$ cat src/rtl/group_gp_if.sv
// Operand and group generate/propagate handshake bundle
// between the adder front end and the prefix tree.
interface group_gp_if #(
    parameter int INPUTSIZE = 32,
    parameter int TREESIZE  = 8
);
    logic                  in_valid;
    logic                  in_ready;
    logic [INPUTSIZE-1:0]  a;
    logic [INPUTSIZE-1:0]  b;
    logic                  cin;
    logic                  out_valid;
    logic                  out_ready;
    logic [2*TREESIZE-1:0] gp_o;
    logic [INPUTSIZE-1:0]  g_bit_o;
    logic [INPUTSIZE-1:0]  p_bit_o;
    logic                  cin_o;

    modport master (
        output in_valid, a, b, cin, out_ready,
        input  in_ready, out_valid, gp_o, g_bit_o, p_bit_o, cin_o
    );

    modport slave (
        input  in_valid, a, b, cin, out_ready,
        output in_ready, out_valid, gp_o, g_bit_o, p_bit_o, cin_o
    );
endinterface

$ cat src/rtl/group_gp_stage.sv
// Registered per-group (G,P) pre-processing stage ahead of the
// prefix tree, with a 2-entry skid buffer on the output handshake.
module group_gp_stage #(
    parameter int INPUTSIZE = 32,
    parameter int GROUPSIZE = 4
) (
    input  logic       clk,
    input  logic       rst,
    group_gp_if.slave  bus
);
    localparam int TREESIZE = INPUTSIZE / GROUPSIZE;

    typedef struct packed {
        logic [2*TREESIZE-1:0] gp;
        logic [INPUTSIZE-1:0]  g;
        logic [INPUTSIZE-1:0]  p;
        logic                  cin;
    } slot_t;

    typedef enum logic [1:0] {
        EMPTY = 2'd0,
        ONE   = 2'd1,
        FULL  = 2'd2
    } state_e;

    state_e state_q, state_d;
    slot_t  main_q, main_d;
    slot_t  skid_q, skid_d;
    slot_t  new_slot;
    logic   accept;
    logic   consume;

    // Seeding group 0's ripple with cin folds P_0 & cin into G_0.
    always_comb begin : gp_calc
        logic gg;
        logic pp;
        new_slot     = '0;
        new_slot.g   = bus.a & bus.b;
        new_slot.p   = bus.a ^ bus.b;
        new_slot.cin = bus.cin;
        for (int i = 0; i < TREESIZE; i++) begin
            gg = (i == 0) ? bus.cin : 1'b0;
            pp = 1'b1;
            for (int k = 0; k < GROUPSIZE; k++) begin
                gg = new_slot.g[i*GROUPSIZE+k]
                   | (new_slot.p[i*GROUPSIZE+k] & gg);
                pp = pp & new_slot.p[i*GROUPSIZE+k];
            end
            new_slot.gp[2*i+1] = gg;
            new_slot.gp[2*i]   = pp;
        end
    end

    assign bus.in_ready  = (state_q != FULL);
    assign bus.out_valid = (state_q != EMPTY);
    assign bus.gp_o      = main_q.gp;
    assign bus.g_bit_o   = main_q.g;
    assign bus.p_bit_o   = main_q.p;
    assign bus.cin_o     = main_q.cin;

    assign accept  = bus.in_valid & bus.in_ready;
    assign consume = bus.out_valid & bus.out_ready;

    always_comb begin
        state_d = state_q;
        main_d  = main_q;
        skid_d  = skid_q;
        unique case (state_q)
            EMPTY: begin
                if (accept) begin
                    main_d  = new_slot;
                    state_d = ONE;
                end
            end
            ONE: begin
                if (accept && consume) begin
                    main_d = new_slot;
                end else if (accept) begin
                    skid_d  = new_slot;
                    state_d = FULL;
                end else if (consume) begin
                    state_d = EMPTY;
                end
            end
            FULL: begin
                if (consume) begin
                    main_d  = skid_q;
                    state_d = ONE;
                end
            end
            default: state_d = EMPTY;
        endcase
    end

    always_ff @(posedge clk) begin
        if (rst) begin
            state_q <= EMPTY;
            main_q  <= '0;
            skid_q  <= '0;
        end else begin
            state_q <= state_d;
            main_q  <= main_d;
            skid_q  <= skid_d;
        end
    end
endmodule

$ cat src/flat_wrapper.sv
// flat-port wrapper written by rule: the top's interface ports become plain ports
module group_gp_stage_flat 
#(
    parameter int INPUTSIZE = 32,
    parameter int GROUPSIZE = 4
)
  (clk, rst, bus_in_valid, bus_a, bus_b, bus_cin, bus_out_ready, bus_in_ready, bus_out_valid, bus_gp_o, bus_g_bit_o, bus_p_bit_o, bus_cin_o);
  group_gp_if #(.INPUTSIZE(INPUTSIZE), .TREESIZE(((32) / (4)))) bus_i ();
  input  logic clk;
  input  logic rst;
  input wire logic [$bits(bus_i.in_valid)-1:0] bus_in_valid;
  input wire logic [$bits(bus_i.a)-1:0] bus_a;
  input wire logic [$bits(bus_i.b)-1:0] bus_b;
  input wire logic [$bits(bus_i.cin)-1:0] bus_cin;
  input wire logic [$bits(bus_i.out_ready)-1:0] bus_out_ready;
  output wire logic [$bits(bus_i.in_ready)-1:0] bus_in_ready;
  output wire logic [$bits(bus_i.out_valid)-1:0] bus_out_valid;
  output wire logic [$bits(bus_i.gp_o)-1:0] bus_gp_o;
  output wire logic [$bits(bus_i.g_bit_o)-1:0] bus_g_bit_o;
  output wire logic [$bits(bus_i.p_bit_o)-1:0] bus_p_bit_o;
  output wire logic [$bits(bus_i.cin_o)-1:0] bus_cin_o;
  assign bus_i.in_valid = bus_in_valid;
  assign bus_i.a = bus_a;
  assign bus_i.b = bus_b;
  assign bus_i.cin = bus_cin;
  assign bus_i.out_ready = bus_out_ready;
  assign bus_in_ready = bus_i.in_ready;
  assign bus_out_valid = bus_i.out_valid;
  assign bus_gp_o = bus_i.gp_o;
  assign bus_g_bit_o = bus_i.g_bit_o;
  assign bus_p_bit_o = bus_i.p_bit_o;
  assign bus_cin_o = bus_i.cin_o;
  group_gp_stage #(.INPUTSIZE(INPUTSIZE), .GROUPSIZE(GROUPSIZE)) u_core (.clk(clk), .rst(rst), .bus(bus_i));
endmodule
$ cat config.mk
export PLATFORM = ihp-sg13g2
export DESIGN_NAME = group_gp_stage_flat
export DESIGN_NICKNAME = d
export VERILOG_FILES = /design/src/rtl/group_gp_if.sv /design/src/rtl/group_gp_stage.sv /design/src/flat_wrapper.sv
export SDC_FILE = /design/constraint.sdc
export NUM_CORES = 1
export LEC_CHECK = 0
export ABC_CLOCK_PERIOD_IN_PS = 900
export BUFFER_PORTS_ARGS = -buffer_cell sg13g2_buf_2
export CAP_MARGIN = 20
export CORE_MARGIN = 22
export CORE_UTILIZATION = 52
export CTS_BUF_LIST = sg13g2_buf_16
export CTS_CLUSTER_DIAMETER = 200
export CTS_CLUSTER_SIZE = 4
export DETAILED_ROUTE_END_ITERATION = 8
export PLACE_DENSITY = 0.88
export SYNTH_ARGS = -nofsm -noshare
export SYNTH_HDL_FRONTEND = slang
export SYNTH_SLANG_ARGS = --single-unit
$ cat constraint.sdc
create_clock -name clk -period 0.9 [get_ports clk]
set_input_delay 0.135 -clock clk [delete_from_list [all_inputs] [get_ports clk]]
set_output_delay 0.135 -clock clk [all_outputs]
set_load 0.02 [all_outputs]
$ cat ihp-sg13g2_excerpts/config.mk
# Some lines of ihp-sg13g2/config.mk
# The design's config.mk overrides what is set with ?=.
export DONT_USE_CELLS += \
sg13g2_lgcp_1 \
sg13g2_sighold \
sg13g2_slgcp_1 \
sg13g2_dfrbp_2
export IO_PLACER_V ?= Metal2
export IO_PLACER_H ?= Metal3
export MIN_ROUTING_LAYER    ?= Metal2
export MAX_ROUTING_LAYER    ?= Metal5
$ cat ihp-sg13g2_excerpts/tech.lef
# Some lines of ihp-sg13g2/lef/sg13g2_tech.lef
LAYER Metal2
  TYPE ROUTING ;
  DIRECTION VERTICAL ;
  PITCH 0.48 ;
  WIDTH 0.20 ;
END Metal2
LAYER Metal3
  TYPE ROUTING ;
  DIRECTION HORIZONTAL ;
  PITCH 0.42 ;
  WIDTH 0.20 ;
END Metal3
LAYER Metal4
  TYPE ROUTING ;
  DIRECTION VERTICAL ;
  PITCH 0.48 ;
  WIDTH 0.20 ;
END Metal4
LAYER Metal5
  TYPE ROUTING ;
  DIRECTION HORIZONTAL ;
  PITCH 0.42 ;
  WIDTH 0.20 ;
END Metal5
# Some lines of ihp-sg13g2/lef/sg13g2_stdcell.lef
SITE CoreSite
  CLASS CORE ;
  SIZE 0.48 BY 3.78 ;
END CoreSite
$ cat ihp-sg13g2_excerpts/setRC.tcl
# Some lines of ihp-sg13g2/setRC.tcl
# Resistance in kohm and capacitance in pF, per um of wire. Final timing uses extracted values instead.
set_layer_rc -layer Metal2 -resistance 2.53519E-03 -capacitance 1.69121E-04
set_layer_rc -layer Metal3 -resistance 1.54329E-03 -capacitance 1.82832E-04
set_layer_rc -layer Metal4 -resistance 6.31424E-04 -capacitance 1.66454E-04
set_layer_rc -layer Metal5 -resistance 6.84051E-04 -capacitance 8.57431E-05
set_wire_rc -signal -resistance 2.07259E-03 -capacitance 1.73072E-04
set_wire_rc -clock -resistance 2.48603E-03 -capacitance 1.44812E-04
$ cat ihp-sg13g2_excerpts/cells.lib
/* An excerpt, not the whole library; the values are those that the flow read. It holds, for a
   selection of cell families, the type with the most instances after synthesis. Some cells of the
   worst setup path after layout are included. Delay tables are given for some arcs of that path,
   cut to the rows and columns near its slews and loads. Of an arc's conditions, only those that set
   its delay on the path are kept. The other tables are samples, cut to their first index points.
   Other cells, attributes and tables are omitted. */
/* ihp-sg13g2/lib/sg13g2_stdcell_typ_1p20V_25C.lib */
library (sg13g2_stdcell_typ_1p20V_25C) {
  delay_model : table_lookup;
  capacitive_load_unit (1,pf);
  leakage_power_unit : "1pW";
  time_unit : "1ns";
  voltage_unit : "1V";
  nom_temperature : 25;
  nom_voltage : 1.2;
  operating_conditions (sg13g2_stdcell_typ_1p20V_25C) {
    process : 1;
    temperature : 25;
    voltage : 1.2;
  }
  power_lut_template (POWER_7x7ds1) {
    variable_1 : input_transition_time;
    variable_2 : total_output_net_capacitance;
  }
  lu_table_template (TIMING_DELAY_7x7ds1) {
    variable_1 : input_net_transition;
    variable_2 : total_output_net_capacitance;
  }
  power_lut_template (passive_POWER_7x1ds1) {
    variable_1 : input_transition_time;
  }
  cell (sg13g2_a21oi_1) {
    area : 9.072;
    cell_leakage_power : 114.477;
    pin (Y) {
      direction : "output";
      function : "!((A1*A2)+B1)";
    }
    pin (A1) {
      direction : "input";
      capacitance : 0.00301392;
    }
    pin (A2) {
      direction : "input";
      capacitance : 0.00304949;
    }
    pin (B1) {
      direction : "input";
      capacitance : 0.00287829;
    }
  }
  cell (sg13g2_a22oi_1) {
    area : 10.8486;
    pin (Y) {
      direction : "output";
      function : "!((A1*A2)+(B1*B2))";
      timing () {
        related_pin : "A2";
        timing_sense : negative_unate;
        timing_type : combinational;
        when : "(A1 * B1)";
        cell_fall (TIMING_DELAY_7x7ds1) {
          index_1 ("0.0186, 0.0966, 0.174, 0.3294");
          index_2 ("0.001, 0.0234, 0.039");
          values ( \
            "0.0483823, 0.143352, 0.207556", \
            "0.0785711, 0.180684, 0.24529", \
            "0.0991092, 0.213344, 0.280313", \
            "0.128457, 0.267354, 0.341973" \
          );
        }
      }
    }
    pin (A1) {
      direction : "input";
      capacitance : 0.00310361;
    }
    pin (A2) {
      direction : "input";
      capacitance : 0.00309569;
    }
    pin (B1) {
      direction : "input";
      capacitance : 0.00303787;
    }
    pin (B2) {
      direction : "input";
      capacitance : 0.00301539;
    }
  }
  cell (sg13g2_buf_1) {
    area : 7.2576;
    pin (X) {
      direction : "output";
      function : "A";
      timing () {
        related_pin : "A";
        timing_sense : positive_unate;
        timing_type : combinational;
        cell_fall (TIMING_DELAY_7x7ds1) {
          index_1 ("0.0186, 0.0966");
          index_2 ("0.001, 0.0234");
          values ( \
            "0.0526983, 0.107891", \
            "0.0854813, 0.142136" \
          );
        }
      }
    }
    pin (A) {
      direction : "input";
      capacitance : 0.00226339;
    }
  }
  cell (sg13g2_buf_16) {
    area : 45.36;
    pin (X) {
      direction : "output";
      function : "A";
      timing () {
        related_pin : "A";
        timing_sense : positive_unate;
        timing_type : combinational;
        cell_fall (TIMING_DELAY_7x7ds1) {
          index_1 ("0.0186, 0.0966, 0.174");
          index_2 ("0.001, 0.3744");
          values ( \
            "0.0631229, 0.12956", \
            "0.100157, 0.167888", \
            "0.124746, 0.194519" \
          );
        }
      }
    }
    pin (A) {
      direction : "input";
      capacitance : 0.0170499;
    }
  }
  cell (sg13g2_buf_2) {
    area : 9.072;
    pin (X) {
      direction : "output";
      function : "A";
      timing () {
        related_pin : "A";
        timing_sense : positive_unate;
        timing_type : combinational;
        cell_fall (TIMING_DELAY_7x7ds1) {
          index_1 ("0.0186, 0.0966");
          index_2 ("0.001, 0.0468, 0.078");
          values ( \
            "0.0610477, 0.122568, 0.157706", \
            "0.0973287, 0.160149, 0.195372" \
          );
        }
      }
    }
    pin (A) {
      direction : "input";
      capacitance : 0.00261926;
    }
  }
  cell (sg13g2_buf_8) {
    area : 23.5872;
    pin (X) {
      direction : "output";
      function : "A";
      timing () {
        related_pin : "A";
        timing_sense : positive_unate;
        timing_type : combinational;
        cell_fall (TIMING_DELAY_7x7ds1) {
          index_1 ("0.0186, 0.0966");
          index_2 ("0.001, 0.1872");
          values ( \
            "0.0630408, 0.128584", \
            "0.100198, 0.166951" \
          );
        }
      }
    }
    pin (A) {
      direction : "input";
      capacitance : 0.00856578;
    }
  }
  cell (sg13g2_dfrbpq_1) {
    area : 48.9888;
    cell_leakage_power : 510.516;
    pin (Q) {
      direction : "output";
      function : "IQ";
    }
    pin (CLK) {
      direction : "input";
      capacitance : 0.00276968;
      internal_power () {
        rise_power (passive_POWER_7x1ds1) {
          index_1 ("0.0186, 0.0966");
          values ( \
            "0.0110468, 0.0106605" \
          );
        }
      }
    }
    pin (D) {
      direction : "input";
      capacitance : 0.00141962;
    }
    pin (RESET_B) {
      direction : "input";
      capacitance : 0.00508666;
    }
    ff (IQ,IQN) {
      clear : "RESET_B'";
      clocked_on : "CLK";
      next_state : "D";
    }
  }
  cell (sg13g2_dfrbpq_2) {
    area : 50.8032;
    pin (Q) {
      direction : "output";
      function : "IQ";
      timing () {
        related_pin : "CLK";
        timing_sense : non_unate;
        timing_type : rising_edge;
        cell_fall (TIMING_DELAY_7x7ds1) {
          index_1 ("0.0186, 0.0966");
          index_2 ("0.001, 0.0468, 0.078");
          values ( \
            "0.166796, 0.229169, 0.264228", \
            "0.204373, 0.266674, 0.301771" \
          );
        }
      }
    }
    pin (CLK) {
      direction : "input";
      capacitance : 0.00277906;
    }
    pin (D) {
      direction : "input";
      capacitance : 0.00142328;
    }
    pin (RESET_B) {
      direction : "input";
      capacitance : 0.00513072;
    }
    ff (IQ,IQN) {
      clear : "RESET_B'";
      clocked_on : "CLK";
      next_state : "D";
    }
  }
  cell (sg13g2_nand2_1) {
    area : 7.2576;
    cell_leakage_power : 81.2456;
    pin (Y) {
      direction : "output";
      function : "!(A*B)";
      internal_power () {
        related_pin : "B";
        rise_power (POWER_7x7ds1) {
          index_1 ("0.0186, 0.0966");
          index_2 ("0.001, 0.0234, 0.039");
          values ( \
            "0.00191815, 0.00206323, 0.00203896", \
            "0.00176814, 0.00192937, 0.00193448" \
          );
        }
      }
    }
    pin (A) {
      direction : "input";
      capacitance : 0.00288593;
    }
    pin (B) {
      direction : "input";
      capacitance : 0.00297812;
    }
  }
  cell (sg13g2_nor2_1) {
    area : 7.2576;
    cell_leakage_power : 82.9235;
    pin (Y) {
      direction : "output";
      function : "!(A+B)";
    }
    pin (A) {
      direction : "input";
      capacitance : 0.00304068;
    }
    pin (B) {
      direction : "input";
      capacitance : 0.00291906;
    }
  }
  cell (sg13g2_nor2b_1) {
    area : 9.072;
    pin (Y) {
      direction : "output";
      function : "!(A+!B_N)";
      timing () {
        related_pin : "A";
        timing_sense : negative_unate;
        timing_type : combinational;
        cell_rise (TIMING_DELAY_7x7ds1) {
          index_1 ("0.0186, 0.0966, 0.174");
          index_2 ("0.001, 0.0234");
          values ( \
            "0.035322, 0.168088", \
            "0.0582541, 0.20336", \
            "0.0706163, 0.236802" \
          );
        }
      }
    }
    pin (A) {
      direction : "input";
      capacitance : 0.00292348;
    }
    pin (B_N) {
      direction : "input";
      capacitance : 0.00226593;
    }
  }
}
## Yosys cells after proc, flatten, opt, wreduce, memory -nomap -nowiden

Index checks and enable logic that the tools add are counted.

| storage, ports and cells | value |
|---|---|
| register bits | 164 |
| input bits | 69 |

| operators by class | value |
|---|---|
| bitwise logic cells | 79 |
| reduce and logical (&&, ||, !) cells | 7 |
| equal/unequal tests | 8 |
| muxes and demuxes | 10 |

Operators by type and width:

| cell | count |
|---|---|
| 81-bit two-way mux | 3 |
| 81-bit case mux with 3 select lines | 1 |
| 1-bit bitwise AND | 51 |
| 32-bit bitwise AND | 1 |
| 32-bit XOR | 1 |
| 1-bit OR | 25 |
| 2-bit two-way mux | 5 |
| 4-bit AND reduction | 2 |
| 2-bit by 1-bit inequality test with 1-bit output, second input constant | 3 |
| 2-bit case mux with 3 select lines | 1 |
| 2-bit inequality test, second input constant | 2 |
| 3-bit by 1-bit inequality test with 1-bit output, second input constant | 1 |
| 3-bit AND reduction | 1 |
| 3-bit nonzero test | 1 |
| 2-bit by 1-bit equality test with 1-bit output, second input constant | 1 |
| 2-bit equality test, second input constant | 1 |
| 2-bit zero test | 1 |
| 2-bit nonzero test | 1 |
| 1-bit logical AND | 1 |
| 1-bit NOT | 1 |

## Longest topological paths before layout

| depth | value |
|---|---|
| depth after elaboration | 11 |
| depth in mapped cells | 9 |
| gate-level depth less buffers | 6 |

## Worst setup path before layout

Ideal clock, no wire load.

| timing | value |
|---|---|
| path type | register to register |
| start | register u_core.state_q[1] |
| end | register u_core.main_q, in the netlist u_core.bus.g_bit_o[11] |
| arrival | 0.828 ns |
| stages on the path, launching flop included | 9 |
| library setup time | 0.127 ns |
| setup slack | -0.055 ns |
| clock period less this slack | 0.955 ns |
| cells stage by stage | dfrbpq_1 buf_8 nor2b_2 buf_8 inv_4 buf_8 mux2_1 nand2_1 a21oi_2 |

| on the way | value |
|---|---|
| cells in the longest elaborated chain, start to end | 5 |
| elaborated cells between the ends (all ways) | 14 |
| classes of those cells | eq/ne (6); mux (1); bitwise (2); reduce/logical (5) |

RTL lines:

| what | RTL line | RTL |
|---|---|---|
| start, declared | group_gp_stage.sv:26 | `state_e state_q, state_d;` |
| start signal, assigned | group_gp_stage.sv:101 | `state_q <= state_d;` |
| 2-bit inequality test / 2-bit nonzero test (equally long branches) | group_gp_stage.sv:54, group_gp_stage.sv:55 |  |
| 1-bit bitwise AND, on equally long branches | group_gp_stage.sv:61, group_gp_stage.sv:62 |  |
| 1-bit logical AND | group_gp_stage.sv:76 | `if (accept && consume) begin` |
| 2-bit by 1-bit inequality test with 1-bit output (no line) | -- |  |
| 4-bit AND reduction (no line) | -- |  |
| end signal, assigned | group_gp_stage.sv:102 | `main_q <= main_d;` |
| end, declared | group_gp_stage.sv:27 | `slot_t main_q, main_d;` |

Parallel ways exist; a longest one is shown, timed or not.
A chain may end at the register's enable or synchronous reset.

## Worst setup path after layout

| timing | value |
|---|---|
| start | register u_core.state_q[0] |
| end | register u_core.main_q, in the netlist u_core.bus.gp_o[9] |

Same word-level chain as after synthesis.

## The excerpt's cells in the synthesized netlist

Instances and area:

| library cell | count | total area (um^2) |
|---|---|---|
| nand2_1 | 187 | 1,357.2 |
| dfrbpq_1 | 164 | 8,034.2 |
| a21oi_1 | 126 | 1,143.1 |
| nor2_1 | 77 | 558.8 |
| buf_8 | 20 | 471.7 |
| buf_1 | 18 | 130.6 |
| buf_2 | 17 | 154.2 |
| buf_16 | 8 | 362.9 |
| nor2b_1 | 3 | 27.2 |
| a22oi_1 | 2 | 21.7 |
| other types (23) | 381 | 4,436.2 |
| total | 1,003 | 16,697.8 |

## Cell delays on the worst setup path of the routed design

Extracted parasitics: loads include the wires, and delays are computed at the effective capacitance, not at the whole load.

| start of the path | value |
|---|---|
| path type | register to register |
| launch clock arrival | 0.2882 ns |

Arc by arc:

| library cell | arc | edge in and out | input wire delay (ns) | slew at the input (ns) | load capacitance (pF) | cell delay (ns) |
|---|---|---|---|---|---|---|
| dfrbpq_2 | CLK->Q | rise->fall | 0.0000 | 0.0214 | 0.0389 | 0.2194 |
| nor2b_1 | A->Y | fall->rise | 0.0003 | 0.0722 | 0.0100 | 0.1075 |
| a22oi_1 | A2->Y | rise->fall | 0.0001 | 0.1040 | 0.0090 | 0.1176 |
| buf_2 | A->X | fall->fall | 0.0002 | 0.0817 | 0.0334 | 0.1342 |
| buf_8 | A->X | fall->fall | 0.0007 | 0.0641 | 0.0807 | 0.1126 |
| buf_16 | A->X | fall->fall | 0.0010 | 0.0455 | 0.0563 | 0.0853 |
| buf_16 | A->X | fall->fall | 0.0021 | 0.0268 | 0.0566 | 0.0769 |
| buf_1 | A->X | fall->fall | 0.0000 | 0.0261 | 0.0066 | 0.0696 |
| a221oi_1 | A1->Y | fall->rise | 0.0001 | 0.0297 | 0.0037 | 0.1347 |

| end of the path | value |
|---|---|
| arrival | 1.3504 ns |
| required time | 1.0470 ns |
| setup slack | -0.3034 ns |

==> results.sh <==
export IMPL_setup_viol=166
export IMPL_path_cells="nor2b_1 > a22oi_1 > buf_2 > buf_8 > buf_16 > buf_16 > buf_1 > a221oi_1"
export IMPL_rsz0062_at_grt="true"
export IMPL_ys_flop_type="dfrbpq_1"
export IMPL_synthCells=1003
export IMPL_ys_seq_elements=164
export IMPL_worstPathArrival_ps=1350
export IMPL_die_area_sq_um=49820
export IMPL_critPathSlowestCell="dfrbpq_2"
export IMPL_placedCellCount=1504
export IMPL_required_ps=1050
export IMPL_critPathMaxFanout=8
export IMPL_yosysTopAreaCell="dfrbpq_1"
export IMPL_cp_startpoint="u_core.state_q[0]"
export IMPL_finClkSkew_ps=7.340
export IMPL_grt_max_degree=17
export IMPL_maxSlewHeadroom_pct=85.27
export IMPL_run_status="complete, but fails checks"
export IMPL_swShare_pct=20.10
export IMPL_ios=152
export IMPL_dr_pass1_iters=5
export IMPL_hp_start="bus_cin"
export IMPL_power_density_nw_per_um2=910.1
export IMPL_fin_ws_ps=-303.4
export IMPL_cp_end_kind="flop"
export IMPL_dp_hpwl_um=29320
export IMPL_synth_top_area_share_pct=48.11
export IMPL_antenna_found_initial=0
export IMPL_cts_tree="done"
export IMPL_clk_latency_ps=290
export IMPL_place_area_sq_um=20790
export IMPL_start_util_pct=52.50
export IMPL_comb_power_share_pct=13.1
export IMPL_track_usage_pct=12.41
export IMPL_drc=0
export IMPL_portBuffers=151
export IMPL_yosys_warnings=1
export IMPL_multiInputGateArea_sq_um=8344
export IMPL_die_h_um=223.2
export IMPL_design_core_area_sq_um=31810
export IMPL_finalSetupTns_ps=-35050
export IMPL_regArea_sq_um=8038
export IMPL_cts_max_path_buffers=3
export IMPL_stdcell_count=1605
export IMPL_drtIter0Drc=941
export IMPL_htreeDepth=5
export IMPL_synth_area_top_cells="dfrbpq_1 (48%), nand2_1 (8.1%), a21oi_1 (6.8%)"
export IMPL_critPathTopFamily="buffers and inverters"
export IMPL_ir_worst_vdd_mv=23.61
export IMPL_gp_congestion=0.5220
export IMPL_grt_pass1_wl_um=70100
export IMPL_vias_per_cell=6.401
export IMPL_routedWlPerCell_um=33.58
export IMPL_power_frac_clock_pct=44.6
export IMPL_min_path_type="in2reg"
export IMPL_hold_violations=0
export IMPL_worst_slew_pin_slew_ps=369.5
export IMPL_synth_seq_area_share_pct=48.11
export IMPL_clk_pin_slew_ps=20
export IMPL_wirelength_um=53900
export IMPL_cts_buffers=49
export IMPL_fin_area_sq_um=27140
export IMPL_syn_to_final_growth_pct=62.53
export IMPL_fin_util_pct=85.32
export IMPL_power_switching_mw=4.964
export IMPL_cts_root_buf="buf_16"
export IMPL_synth_most_common_cell="nand2_1"
export IMPL_synthTopCellsByCount="nand2_1 (187), dfrbpq_1 (164), a21oi_1 (126)"
export IMPL_cp_slowest_stage_delay_ps=220
export IMPL_r2r_start="u_core.state_q[0]"
export IMPL_grt_pass1_vias=9521
export IMPL_final_layout_size_suffix_gt1_share_pct=46.85
export IMPL_start_kind="flop"
export IMPL_grt_overflow_total=0
export IMPL_rows=47
export IMPL_internal_power_mw=19.74
export IMPL_leakagePower_nw=645.2
export IMPL_via_count=10274
export IMPL_power_frac_seq_pct=42.3
export IMPL_postSynthAreaPerCell_sq_um=16.65
export IMPL_drv_cap=0
export IMPL_failed_checks="fanout limit, setup timing"
export IMPL_synth_area_sq_um=16700
export IMPL_ant_nets=0
export IMPL_cp_buffers_inverters=5
export IMPL_hold_slack_ps=46.86
export IMPL_dieWidth_um=223.2
export IMPL_final_max_slew_viol_count=0
export IMPL_synth_cell_type_count=33
export IMPL_crit_top_cell="buf_16"
export IMPL_num_nets_final=1672
export IMPL_antennaDiodeCount=0
export IMPL_fanout_violations=1
export IMPL_cts_sinks=164
export IMPL_fillCellCount=862
export IMPL_final_period_minus_worst_setup_slack_ps=1203
export IMPL_fmax_mhz=831.0
export IMPL_tap_cells=0
export IMPL_criticalPathCategory="reg2reg"
export IMPL_fin_crit_sh_pct=133.7
[power by group through the flow]
stage	Sequential [mW]	Clock, mW	Combinational, mW
6_report	10.4	11.0	3.23
5_1_grt	10.5	11.3	3.40
4_1_cts	10.4	10.9	2.65
3_5_place_dp	10.5	0	2.14
3_3_place_gp	10.5	0	2.07
2_1_floorplan	10.6	0	1.17
[final timing paths]
kind                                 end  slack [ps]  cells past startpoint
setup / recovery      u_core.bus.gp_o[9]        -300                      8
hold reg to reg   u_core.bus.p_bit_o[19]         290                      2
setup reg to reg      u_core.bus.gp_o[9]        -300                      8
hold / removal          u_core.skid_q[0]          50                      3
[cells in the final DEF (no fill, tap or decap), types with 19 or more instances in the layout]
cell type,instances
a21o_1,20
a21oi_1,30
a21oi_2,161
a221oi_1,22
buf_1,151
buf_16,114
buf_2,175
buf_8,60
dfrbpq_1,162
inv_1,19
nand2_1,86
nand2_2,139
nand3_1,51
nor2_1,22
nor2_2,83
o21ai_1,38
tiehi,164
xnor2_1,32
[worst register-to-register path: stages (launching register included)]
cell	delay, ps
dfrbpq_2	220
nor2b_1	110
a22oi_1	120
buf_2	130
buf_8	110
buf_16	90
buf_16	80
buf_1	70
a221oi_1	130
[routing by layer]
metal,GRT usage [%],vias up,routed length [um]
Metal1,-,4594,-
Metal2,34.91,4916,28850
Metal3,16.03,755,19180
Metal4,0.9647,9,5838
Metal5,0.05669,-,29
[stage by stage]
stage,setup WS (ps),power (mW)
3_5_place_dp,-573.7,12.62
6_report,-303.4,24.70
4_1_cts,-185.0,23.97
2_1_floorplan,-40.71,11.74
3_3_place_gp,-213.7,12.54
5_1_grt,-361.7,25.19
[registers in the layout, summed over array words and instances (netlist names)]
signal	flops
u_core.bus.p_bit_o	32
u_core.bus.g_bit_o	32
u_core.bus.cin_o	1
u_core.bus.gp_o	16
u_core.state_q	2
u_core.skid_q	81
[logic make-up after synthesis]
family	share of synthesized area (%)
AOI/OAI and AO/OA	18.12
other	0.04346
DFF	48.11
buffers and inverters	8.389
and+or+nand+nor	21.90
xor gates and xnor gates	2.782
muxes	0.6520
[final cells by class]
cell class                 instances  share of cell area (%)
multi-input combinational        746                   30.75
sequential                       164                   29.62
timing repair buffer             462                   26.55
clock buffer                      49                   8.190
tie                              164                   4.386
inverter                          16                  0.4279
clock inverter                     4                 0.08022
[repair_timing]
item	4_1_cts	5_1_grt
hold buffers	0	0
setup buffers	31	26
pin swaps	137	127
resized for setup	286	197
setup endpoints to repair	165	166
Note: power is estimated with default switching activity, not from simulation.
